--- src/rtl/r2a03_pkg.sv ---
// Shared definitions for the 2A03 external-bus sequencer: FSM state
// encoding, slice-index width and the ceil-divide used to size slices.
package r2a03_pkg;

    localparam int SLICE_IDX_W = 4;

    typedef enum logic [2:0] {
        ST_IDLE,
        ST_ADDR,
        ST_TURN,
        ST_DATA,
        ST_DONE
    } bus_state_t;

    function automatic int ceil_div(input int num, input int den);
        return (num + den - 1) / den;
    endfunction

endpackage

--- src/rtl/r2a03_ext_bus_mux.sv ---
// External-bus sequencer: serialises the core's parallel address onto a
// narrow pin slice, then moves data over the bidirectional pins with
// optional turnaround, wait states and wait timeout.
module r2a03_ext_bus_mux
    import r2a03_pkg::*;
#(
    parameter int ADDR_W   = 16,
    parameter int DATA_W   = 8,
    parameter int PIN_W    = 8,
    parameter int TURN_CYC = 1,
    parameter int WAIT_MAX = 0
) (
    input  logic                   clk,
    input  logic                   rst,
    input  logic                   req,
    input  logic                   we,
    input  logic [ADDR_W-1:0]      addr,
    input  logic [DATA_W-1:0]      wdata,
    output logic                   ack,
    output logic                   err,
    output logic [DATA_W-1:0]      rdata,
    output logic [PIN_W-1:0]       pin_out,
    output logic                   ale,
    output logic [SLICE_IDX_W-1:0] slice_idx,
    output logic                   rd_n,
    output logic                   wr_n,
    input  logic [PIN_W-1:0]       pin_io_in,
    output logic [PIN_W-1:0]       pin_io_out,
    output logic [PIN_W-1:0]       pin_io_oe,
    input  logic                   ext_wait
);

    localparam int ASL   = ceil_div(ADDR_W, PIN_W);
    localparam int DSL   = ceil_div(DATA_W, PIN_W);
    localparam int AW_P  = ASL * PIN_W;
    localparam int DW_P  = DSL * PIN_W;
    localparam int CNT_W = 16;

    localparam logic [CNT_W-1:0] CNT_ONE   = 1;
    localparam logic [CNT_W-1:0] ASL_LAST  = CNT_W'(ASL - 1);
    localparam logic [CNT_W-1:0] DSL_LAST  = CNT_W'(DSL - 1);
    localparam logic [CNT_W-1:0] TURN_LAST = CNT_W'(TURN_CYC - 1);
    localparam logic [CNT_W-1:0] WAIT_LIM  = CNT_W'(WAIT_MAX);
    localparam logic [DW_P-1:0]  SLICE_MASK = DW_P'({PIN_W{1'b1}});

    bus_state_t             r_state;
    bus_state_t             w_state_nxt;
    logic [CNT_W-1:0]       r_cnt;
    logic [CNT_W-1:0]       w_cnt_nxt;
    logic [CNT_W-1:0]       r_wait;
    logic [CNT_W-1:0]       w_wait_nxt;
    logic                   r_we;
    logic                   w_we_nxt;
    logic [AW_P-1:0]        r_addr;
    logic [AW_P-1:0]        w_addr_nxt;
    logic [DW_P-1:0]        r_wdata;
    logic [DW_P-1:0]        w_wdata_nxt;
    logic [DW_P-1:0]        r_rbuf;
    logic [DW_P-1:0]        w_rbuf_nxt;
    logic                   w_timeout;
    int                     w_sh_cur;
    int                     w_sh_nxt;

    logic                   r_ack,   w_ack_nxt;
    logic                   r_err,   w_err_nxt;
    logic [DATA_W-1:0]      r_rdata, w_rdata_nxt;
    logic [PIN_W-1:0]       r_pout,  w_pout_nxt;
    logic                   r_ale,   w_ale_nxt;
    logic [SLICE_IDX_W-1:0] r_sidx,  w_sidx_nxt;
    logic                   r_rd_n,  w_rd_n_nxt;
    logic                   r_wr_n,  w_wr_n_nxt;
    logic [PIN_W-1:0]       r_pio,   w_pio_nxt;
    logic [PIN_W-1:0]       r_oe,    w_oe_nxt;

    // Next-state, slice counters, wait counter and read-data assembly
    always_comb begin
        w_state_nxt = r_state;
        w_cnt_nxt   = r_cnt;
        w_wait_nxt  = r_wait;
        w_we_nxt    = r_we;
        w_addr_nxt  = r_addr;
        w_wdata_nxt = r_wdata;
        w_rbuf_nxt  = r_rbuf;
        w_rdata_nxt = r_rdata;
        w_timeout   = 1'b0;
        w_sh_cur    = int'(r_cnt) * PIN_W;

        case (r_state)
            ST_IDLE: begin
                if (req) begin
                    w_state_nxt = ST_ADDR;
                    w_cnt_nxt   = '0;
                    w_wait_nxt  = '0;
                    w_we_nxt    = we;
                    w_addr_nxt  = '0;
                    w_addr_nxt[ADDR_W-1:0] = addr;
                    w_wdata_nxt = '0;
                    w_wdata_nxt[DATA_W-1:0] = wdata;
                end
            end
            ST_ADDR: begin
                if (r_cnt == ASL_LAST) begin
                    w_cnt_nxt   = '0;
                    w_state_nxt = (TURN_CYC > 0) ? ST_TURN : ST_DATA;
                end else begin
                    w_cnt_nxt = r_cnt + CNT_ONE;
                end
            end
            ST_TURN: begin
                if (r_cnt == TURN_LAST) begin
                    w_cnt_nxt   = '0;
                    w_state_nxt = ST_DATA;
                end else begin
                    w_cnt_nxt = r_cnt + CNT_ONE;
                end
            end
            ST_DATA: begin
                // Timeout is checked on the registered count so the full
                // WAIT_MAX wait cycles are spent before giving up.
                if ((WAIT_MAX != 0) && (r_wait == WAIT_LIM)) begin
                    w_state_nxt = ST_DONE;
                    w_timeout   = 1'b1;
                    if (!r_we) begin
                        w_rdata_nxt = '0;
                    end
                end else if (ext_wait) begin
                    w_wait_nxt = r_wait + CNT_ONE;
                end else begin
                    if (!r_we) begin
                        w_rbuf_nxt = (r_rbuf & ~(SLICE_MASK << w_sh_cur)) |
                                     (DW_P'(pin_io_in) << w_sh_cur);
                    end
                    if (r_cnt == DSL_LAST) begin
                        w_state_nxt = ST_DONE;
                        if (!r_we) begin
                            w_rdata_nxt = w_rbuf_nxt[DATA_W-1:0];
                        end
                    end else begin
                        w_cnt_nxt = r_cnt + CNT_ONE;
                    end
                end
            end
            ST_DONE: begin
                w_state_nxt = ST_IDLE;
                w_cnt_nxt   = '0;
            end
            default: begin
                w_state_nxt = ST_IDLE;
                w_cnt_nxt   = '0;
            end
        endcase
    end

    // Pin-side outputs decoded from the next state so the registered
    // outputs line up with the state they describe
    always_comb begin
        w_sh_nxt   = int'(w_cnt_nxt) * PIN_W;
        w_ack_nxt  = 1'b0;
        w_err_nxt  = w_timeout;
        w_pout_nxt = '0;
        w_ale_nxt  = 1'b0;
        w_sidx_nxt = '0;
        w_rd_n_nxt = 1'b1;
        w_wr_n_nxt = 1'b1;
        w_pio_nxt  = '0;
        w_oe_nxt   = '0;

        case (w_state_nxt)
            ST_ADDR: begin
                w_pout_nxt = PIN_W'(w_addr_nxt >> w_sh_nxt);
                w_ale_nxt  = 1'b1;
                w_sidx_nxt = w_cnt_nxt[SLICE_IDX_W-1:0];
            end
            ST_DATA: begin
                w_sidx_nxt = w_cnt_nxt[SLICE_IDX_W-1:0];
                if (w_we_nxt) begin
                    w_pio_nxt  = PIN_W'(w_wdata_nxt >> w_sh_nxt);
                    w_oe_nxt   = '1;
                    w_wr_n_nxt = 1'b0;
                end else begin
                    w_rd_n_nxt = 1'b0;
                end
            end
            ST_DONE: begin
                w_ack_nxt = 1'b1;
            end
            default: begin
            end
        endcase
    end

    // Control state and all registered outputs
    always_ff @(posedge clk) begin
        if (rst) begin
            r_state <= ST_IDLE;
            r_cnt   <= '0;
            r_wait  <= '0;
            r_ack   <= 1'b0;
            r_err   <= 1'b0;
            r_rdata <= '0;
            r_pout  <= '0;
            r_ale   <= 1'b0;
            r_sidx  <= '0;
            r_rd_n  <= 1'b1;
            r_wr_n  <= 1'b1;
            r_pio   <= '0;
            r_oe    <= '0;
        end else begin
            r_state <= w_state_nxt;
            r_cnt   <= w_cnt_nxt;
            r_wait  <= w_wait_nxt;
            r_ack   <= w_ack_nxt;
            r_err   <= w_err_nxt;
            r_rdata <= w_rdata_nxt;
            r_pout  <= w_pout_nxt;
            r_ale   <= w_ale_nxt;
            r_sidx  <= w_sidx_nxt;
            r_rd_n  <= w_rd_n_nxt;
            r_wr_n  <= w_wr_n_nxt;
            r_pio   <= w_pio_nxt;
            r_oe    <= w_oe_nxt;
        end
    end

    // Latched transaction fields and read assembly buffer
    always_ff @(posedge clk) begin
        r_we    <= w_we_nxt;
        r_addr  <= w_addr_nxt;
        r_wdata <= w_wdata_nxt;
        r_rbuf  <= w_rbuf_nxt;
    end

    assign ack        = r_ack;
    assign err        = r_err;
    assign rdata      = r_rdata;
    assign pin_out    = r_pout;
    assign ale        = r_ale;
    assign slice_idx  = r_sidx;
    assign rd_n       = r_rd_n;
    assign wr_n       = r_wr_n;
    assign pin_io_out = r_pio;
    assign pin_io_oe  = r_oe;

endmodule

--- config.mk ---
export PLATFORM = ihp-sg13g2
export DESIGN_NAME = r2a03_ext_bus_mux
export DESIGN_NICKNAME = d
export VERILOG_FILES = /design/src/rtl/r2a03_pkg.sv /design/src/rtl/r2a03_ext_bus_mux.sv
export SDC_FILE = /design/constraint.sdc
export NUM_CORES = 1
export LEC_CHECK = 0
export BUFFER_PORTS_ARGS = -buffer_cell sg13g2_buf_2
export CORE_MARGIN = 20
export CORE_UTILIZATION = 55
export DETAILED_ROUTE_END_ITERATION = 10
export GPL_TIMING_DRIVEN = 1
export PLACE_DENSITY = 0.81
export SLEW_MARGIN = 10
export SYNTH_ARGS = -nofsm -noshare
export SYNTH_HDL_FRONTEND = slang
export SYNTH_SLANG_ARGS = --single-unit
--- constraint.sdc ---
create_clock -name clk -period 1.7 [get_ports clk]
set_clock_uncertainty 0.1 [all_clocks]
set_input_delay 0.34 -clock clk [delete_from_list [all_inputs] [get_ports clk]]
set_output_delay 0.34 -clock clk [all_outputs]
set_load 0.02 [all_outputs]
-- After elaboration in Yosys (flattened, before gate mapping)
Cells that the tools add are included.
- add/subtract/negate cells: 1
- equal/unequal tests: 7
- shift operators: 4
- muxes and demuxes: 24
- bitwise operators: 9
- reductions and logical operators: 9
- operators by type and width (operator ; number):
    $mux W16 ; 7
    $pmux W16 S4 ; 1
    $mux W8 ; 4
    $shl A8 B19 Y8 ; 1
    $shl A8 B19 Y8 const A ; 1
    $shr A16 B19 Y8 ; 1
    $shr A8 B19 Y8 ; 1
    $add A16 B1 Y16 const B ; 1
    $eq A16 B1 Y1 const B ; 1
    $logic_not A16 Y1 ; 1
    $mux W3 ; 5
    $pmux W3 S4 ; 1
    $eq A3 B2 Y1 const B ; 3
    $and A8 B8 Y8 ; 1
    $not A8 Y8 ; 1
    $or A8 B8 Y8 ; 1
    $reduce_or A2 Y1 ; 4
    $eq A3 B1 Y1 const B ; 2
    $mux W1 ; 6
    $not A1 Y1 ; 6
    $reduce_and A4 Y1 ; 1
    $eq A3 B3 Y1 const B ; 1
    $logic_not A3 Y1 ; 1
    $reduce_or A3 Y1 ; 1
    $reduce_and A2 Y1 ; 1
- register bits: 92
- input port bits: 37
- output and inout bits: 41
- word-level logic and storage cells: 69

-- Depth between registers and ports, before layout
Gate-level depths: netlist (run 1).
- word-level depth: 8
- mapped depth: 12
- mapped depth without buffers: 6

-- Least setup slack after synthesis (run 1)
OpenSTA, ideal clock, no wires.
- path kind: input to register
- from: in ext_wait
- to: reg r_pio[6], in the netlist pin_io_out[6]
- setup time: 0.137 ns
- arrival time: 1.345 ns
- data required time: 1.463 ns
- slack: 0.118 ns
- cell stages on the path: 9
- buffers on the path: 3
- cells stage by stage: and3_1 buf_4 nor3_2 a221oi_1 and4_1 nand3_1 buf_4 buf_16 nor4_2
- word-level cells in the longest chain between the ends: 5
- elaborated cells between the ends (all ways): 8
- those cells by class: 1 x eq/ne; 1 x shift; 4 x mux; 1 x bitwise; 1 x reduce/logical
- ends and longest elaborated chain (what ; RTL line ; RTL):
    from (decl) ; r2a03_ext_bus_mux.sv:30 ; input logic ext_wait
    parallel branches: the longest is 5 deep, another holds $shr A8 B19 Y8 ; -- ;
    to (signal assigned) ; r2a03_ext_bus_mux.sv:220 ; r_pio <= w_pio_nxt;
    to (decl) ; r2a03_ext_bus_mux.sv:72 ; logic [PIN_W-1:0] r_pio, w_pio_nxt;
Several ways; the timed one is not identified.
A chain may end at the register's enable or synchronous reset.

-- Worst setup path in the final report (run 1)
- from: reg r_cnt[1]
- to: reg r_pout[1], in the netlist pin_out[1]
- word-level cells in the longest chain between the ends: 7
- elaborated cells between the ends (all ways): 18
- those cells by class: 1 x add/sub; 2 x eq/ne; 1 x shift; 11 x mux; 1 x bitwise; 2 x reduce/logical
- ends and longest elaborated chain (what ; RTL line ; RTL):
    from (decl) ; r2a03_ext_bus_mux.sv:48 ; logic [CNT_W-1:0] r_cnt;
    from (signal assigned) ; r2a03_ext_bus_mux.sv:210 ; r_cnt <= w_cnt_nxt;
    parallel branches: the longest is 7 deep, another holds $add A16 B1 Y16 ; -- ;
    to (signal assigned) ; r2a03_ext_bus_mux.sv:215 ; r_pout <= w_pout_nxt;
    to (decl) ; r2a03_ext_bus_mux.sv:67 ; logic [PIN_W-1:0] r_pout, w_pout_nxt;
Several ways; the timed one is not identified.

==> metrics.md, run 1 <==
| Metric | Value |
|---|---|
| Status | `finished with violations` |
| Failing checks | `fanout limit` |
| Pwr Total | `0.00432 W` |
| Ports | `78` |
| Layout Cells excl Fill | `579` |
| Worst hold path class | `input port to flop` |
| Fin nets | `614` |
| CTS sink cnt | `76` |
| Dpl cells | `542` |
| CTS Buffer Depth | `2` |
| Initial drt markers | `202` |
| CTS H-tree depth | `4` |
| Slew at the pin with the worst max-slew slack | `0.317 ns` |
| DRC errors left | `0` |
| Most used DFF post-synth | `dfrbpq_1` |
| Cells after Synth | `370` |
| Clock Pin Slew Worst Setup and Hold Paths | `0.04 ns` |
| Power density cells | `481 nW/um^2` |
| Endpoints failing setup | `0` |
| Setup TNS | `0 ns` |
| Final Core Density | `0.729` |
| CTS Root Cell | `buf_4` |
| # Taps | `0` |
| Synth-to-Final Area Change | `28.3%` |
| Cell taking the most area after synthesis | `dfrbpq_1` |
| Post-route minimum period | `1.66 ns` |
| Crit path cell chain | `and4_2 -> nand4_1 -> a22oi_1 -> and4_1 -> nand3_1 -> buf_4 -> nor4_2` |
| Comb pwr share | `0.117` |
| Vias per cell | `5.72` |
| Commonest non-fill, non-tap cells in the layout | `buf_2 (83), tiehi (76), dfrbpq_1 (68)` |
| Largest net degree at the start of global routing | `17` |
| P_int | `0.00355 W` |
| Routed length per instance | `23.8 um` |
| Synth area leaders | `dfrbpq_1 (53%), mux2_1 (6.7%), nor4_2 (4.4%)` |
| Sequential element share of the synthesized area | `0.532` |
| First-pass GRT wire length | `21400 um` |
| F_max | `601 MHz` |
| Max Slew Vio Count | `0` |
| Critical Path Fanout Max | `7` |
| CP max stage delay | `0.26 ns` |
| Final hold violations | `0` |
| Post-synth top area share | `0.532` |
| # diodes | `0` |
| Sw Ratio | `0.177` |
| Distinct cells, synth | `36` |
| Crit path DAT | `1.76 ns` |
| Worst Setup Start Kind | `flop` |
| RePlAce Congestion | `0.519` |
| Max-fanout violation count | `1` |
| Cell Rows | `29` |
| MaxCap Viol Count | `0` |
| DIE HEIGHT | `153 um` |
| ANT nets after route | `0` |
| Vias in the first global route | `3244` |
| Die footprint | `23400 um^2` |
| Max IR drop VDD | `5870 uV` |
| Clock power share | `0.273` |
| Remaining Overflow, GRT | `0` |
| CTS tree | `done` |
| DRT Wirelength | `13800 um` |
| All-Layer GR Usage | `0.0805` |
| Most common cell after layout, fill and taps aside | `buf_2` |
| Power share of the sequential group | `0.610` |
| Synthesized flop and latch total | `76` |
| Crit path kind | `flop to flop` |
| Syn Std Cell Area | `7000 um^2` |
| Headroom to the max-slew limit | `0.874` |
| Final Cycle Share | `0.978` |
| Core ar. | `12300 um^2` |
| Share of layout cells above drive strength 1 | `0.257` |
| Avg Cell Area, Syn | `18.9 um^2` |
| 1st-pass router iterations | `4` |
| Crit. End Element | `flop` |
| Hold_buf cts | `0` |
| Initial antenna violation count | `0` |
| Initial Utilization | `0.569` |
| Routed via count | `3314` |
| Sw Pwr | `0.000763 W` |
| IO buf count | `76` |
| Leakage Power | `265 nW` |
| Dpl hpwl | `10400 um` |
| Syn. warnings | `1` |
| Critical path required time | `1.79 ns` |
| Die Wd | `153 um` |
| CTS Buf Count | `17` |
| Slowest cell on the critical path | `and4_2` |
| Hold WS | `0.0789 ns` |
| Worst-skew pair later-pin latency | `0.33 ns` |
[power groups by stage]
stage	logic (W)	registers, W	clock network (W)
floorplan	0.000329	0.00266	0
global placement	0.000465	0.00265	0
detailed placement	0.000478	0.00266	0
CTS	0.000482	0.00263	0.00121
global route	0.000550	0.00264	0.00128
finish	0.000503	0.00263	0.00118
[path summary, 6_finish.rpt]
path | from | endpoint | slack, ns | cells after the start
max | r_cnt[1] | pin_out[1] | 0.04 | 7
min | pin_io_in[0] | rdata[0] | 0.08 | 3
max reg2reg | r_cnt[1] | pin_out[1] | 0.04 | 7
min reg2reg | rdata[7] | rdata[7] | 0.20 | 2
[logic make-up after synthesis]
kind of cell	Yosys count	synth area share
muxes	26	0.0674
DFF	76	0.532
buffers and inverters	43	0.0632
other	2	0.00207
and+or+nand+nor	164	0.253
AOI/OAI and AO/OA	59	0.0824
[metal layers]
layer | share of wire | global-route usage | routed length [um] | vias to the layer above
Metal1 | - | - | - | 1730
Metal2 | 0.56 | 0.218 | 7730 | 1476
Metal3 | 0.40 | 0.116 | 5460 | 108
Metal4 | 0.042 | 0 | 585 | 0
Metal5 | 0 | 0 | 0 | -
[final cells by class]
cell class              count  area (um^2)
clock inverters             4         21.8
multi-input cells         249         2850
clock buffers              17          392
fillers                   576         3330
repair buffers            148         1370
inverters                   8         43.5
tie cells                  77          559
flip-flops and latches     76         3740
[flip-flops by register name, indices dropped and copies added (netlist names), 3 cells and up]
signal and cells:
pin_io_out 8, slice_idx 4, rdata 8, pin_out 8, r_addr 16, r_state 3
r_wdata 8, r_cnt 16
[Yosys cell counts (4+ instances only)]
library cell,n
and2_1,8
nand2b_1,14
mux2_1,26
and3_1,6
nand4_1,8
and4_1,6
nor4_2,14
buf_1,17
inv_1,8
buf_4,6
nand3b_1,11
nor3_1,16
dfrbpq_1,76
nand3_1,17
or3_1,4
buf_2,8
nor4_1,12
nor2_1,21
a22oi_1,4
a21o_1,5
a21oi_1,27
nand2_1,16
o21ai_1,20
[worst max-delay path: cells and delay by family, from the launching register on]
family / cells / cell delay (ns)
AOI/OAI and AO/OA: 1 / 0.16
buffers and inverters: 1 / 0.13
and+or+nand+nor: 5 / 0.90
DFF: 1 / 0.24
[through the flow]
| step | setup slack, ns | instance area [um^2] |
|---|---|---|
| 2_1_floorplan | 0.118 | 7540 |
| 3_3_place_gp | -0.0127 | 8400 |
| 3_5_place_dp | -0.0579 | 8400 |
| 4_1_cts | 0.0207 | 8810 |
| 5_1_grt | -0.0441 | 8980 |
| 6_report | 0.0374 | 8980 |
[repair_timing]
item                                    CTS  global route
endpoints found under the setup margin    0            15
gates resized for setup                   0            17
setup buffers                             0            16
No activity file was read; power rests on OpenSTA's default activity.
==> run 2: changes to the inputs <==
ABC_CLOCK_PERIOD_IN_PS = 1600   (was default)
clock period = 1.6 ns   (was 1.7 ns; I/O delays follow)
==> run 2 against run 1 <==
  * The run ends with fanout limit, setup timing unresolved
  * Register-to-register slack got worse by 0.09 ns
  * Final cell count increased by 5.7%
  * Critical path type unchanged
  * Total power increased by 8.0%
  * Sequential cell count unchanged
==> metrics.md, run 2 (synthesis gave the netlist of run 1 again) <==
| Metric | Value |
|---|---|
| Status | `finished with violations` |
| Failing checks | `fanout limit, setup timing` |
| Crit path cell chain | `buf_1 -> and2_2 -> and2_1 -> a221oi_1 -> and4_1 -> nand3_1 -> buf_4 -> buf_16 -> nor4_2` |
| Final hold violations | `0` |
| Worst-skew pair later-pin latency | `0.34 ns` |
| 1st-pass router iterations | `4` |
| Most common cell after layout, fill and taps aside | `buf_2` |
| Pwr Total | `0.00466 W` |
| IO buf count | `76` |
| Critical path required time | `1.69 ns` |
| WL Metal2 | `8840 um` |
| Max-fanout violation count | `1` |
| # Taps | `0` |
| Routed via count | `3637` |
| Top Registers | `r_addr (16), r_cnt (16)` |
| Crit path DAT | `1.74 ns` |
| DIE HEIGHT | `153 um` |
| DR WL Metal3 | `6120 um` |
| CTS Buffer Depth | `2` |
| Max IR drop VDD | `6630 uV` |
| All-Layer GR Usage | `0.0865` |
| Slowest cell on the critical path | `and4_1` |
| Largest net degree at the start of global routing | `17` |
| Metal4 Wirelength | `932 um` |
| Worst Setup Start Kind | `flop` |
| FF-to-FF Start | `r_cnt[1]` |
| Die footprint | `23400 um^2` |
| Slew at the pin with the worst max-slew slack | `0.220 ns` |
| CTS tree | `done` |
| Routed length per instance | `26.0 um` |
| Power density cells | `497 nW/um^2` |
| Metal3 Use GR | `0.119` |
| DRT Wirelength | `15900 um` |
| Initial antenna violation count | `0` |
| RePlAce Congestion | `0.514` |
| Fin nets | `647` |
| Initial drt markers | `291` |
| Launch point of the worst path | `r_cnt[1]` |
| ANT nets after route | `0` |
| Hold WS | `0.0483 ns` |
| Headroom to the max-slew limit | `0.912` |
| F_max | `604 MHz` |
| Max Slew Vio Count | `0` |
| Post-route minimum period | `1.66 ns` |
| Final Cycle Share | `1.04` |
| Die Wd | `153 um` |
| Critical Path Fanout Max | `8` |
| GRT busiest layer | `Metal2` |
| Vias per cell | `5.94` |
| MaxCap Viol Count | `0` |
| Dpl hpwl | `11700 um` |
| Vias in the first global route | `3511` |
| Commonest non-fill, non-tap cells in the layout | `buf_2 (84), buf_1 (79), tiehi (76)` |
| Crit path kind | `flop to flop` |
| Pre-CTS setup slack | `-0.178 ns` |
| Cell Rows | `29` |
| DRC errors left | `0` |
| CTS sink cnt | `76` |
| # diodes | `0` |
| Core ar. | `12300 um^2` |
| Endpoints failing setup | `11` |
| GR Util Metal4 | `0.000390` |
| Ports | `78` |
| Worst setup margin | `-0.0565 ns` |
| RSZ-0062 raised after global routing | `yes` |
| Crit. End Element | `flop` |
| Setup TNS | `-0.227 ns` |
| CP max stage delay | `0.24 ns` |
| Synth-to-Final Area Change | `34.0%` |
| HP Start | `pin_io_in[0]` |
| CTS Buf Count | `17` |
| First-pass GRT wire length | `23100 um` |
| Remaining Overflow, GRT | `0` |
| CTS H-tree depth | `4` |
| Filler cells | `528` |
| Clock Pin Slew Worst Setup and Hold Paths | `0.04 ns` |
| CTS Root Cell | `buf_4` |
| Leakage Power | `248 nW` |
| Worst hold path class | `input port to flop` |
| Initial Utilization | `0.569` |
| Metal2 GRT Util | `0.242` |
| Share of layout cells above drive strength 1 | `0.268` |
-- run 2: cell types whose count changed in the layout (fill, tap and decap cells not counted), sizes merged --
cell and change:
buf +33
-- run 2: power by group --
| group | total (W) | internal (W) | switching [W] |
|---|---|---|---|
| Clock | 0.00127 | 0.000761 | 0.000508 |
| Combinational | 0.000589 | 0.000278 | 0.000311 |
| Sequential | 0.00280 | 0.00276 | 0.0000393 |
| Total | 0.00466 | 0.00380 | 0.000859 |
-- run 2: worst max-delay path, delay by kind of cell, from the launching register on --
family,cells,cell delay (ns)
compound gates,1,0.19
buf+inv,3,0.30
flops,1,0.23
simple gates,5,0.70
-- run 2: layer usage --
metal | part of all wire | vias to the layer above
Metal5 | 0 | -
Metal4 | 0.059 | 0
Metal3 | 0.38 | 175
Metal2 | 0.56 | 1673
Metal1 | - | 1789
-- run 2: path summary, 6_finish.rpt --
check,slack (ns),end,depth (start not counted)
worst max register to register,-0.06,pin_out[5],9
worst min register to register,0.20,rdata[7],2
worst min-delay path,0.05,rdata[0],3
worst max-delay path,-0.06,pin_out[5],9
-- run 2: timing repair --
item | 4_1_cts | 5_1_grt
resized for setup | 15 | 18
endpoints found under the setup margin | 16 | 19
setup buffers | 7 | 10
hold buffers | 0 | 0
pin swaps | 13 | 31
-- run 2: area by class of cell --
class,instances,area [um^2],share of cell area
inverter,8,43.5,0.00464
clock inverter,4,21.8,0.00232
timing repair buffer,181,1710,0.182
clock buffer,17,392,0.0418
tie,77,559,0.0596
sequential,76,3740,0.399
multi-input combinational,249,2910,0.311
-- run 2: per-stage QoR --
step,utilization,std cells,instance area [um^2]
finish,0.762,612,9380
global route,0.762,612,9380
CTS,0.745,602,9170
detailed placement,0.704,574,8670
global placement,0.704,574,8670
floorplan,-,445,7540
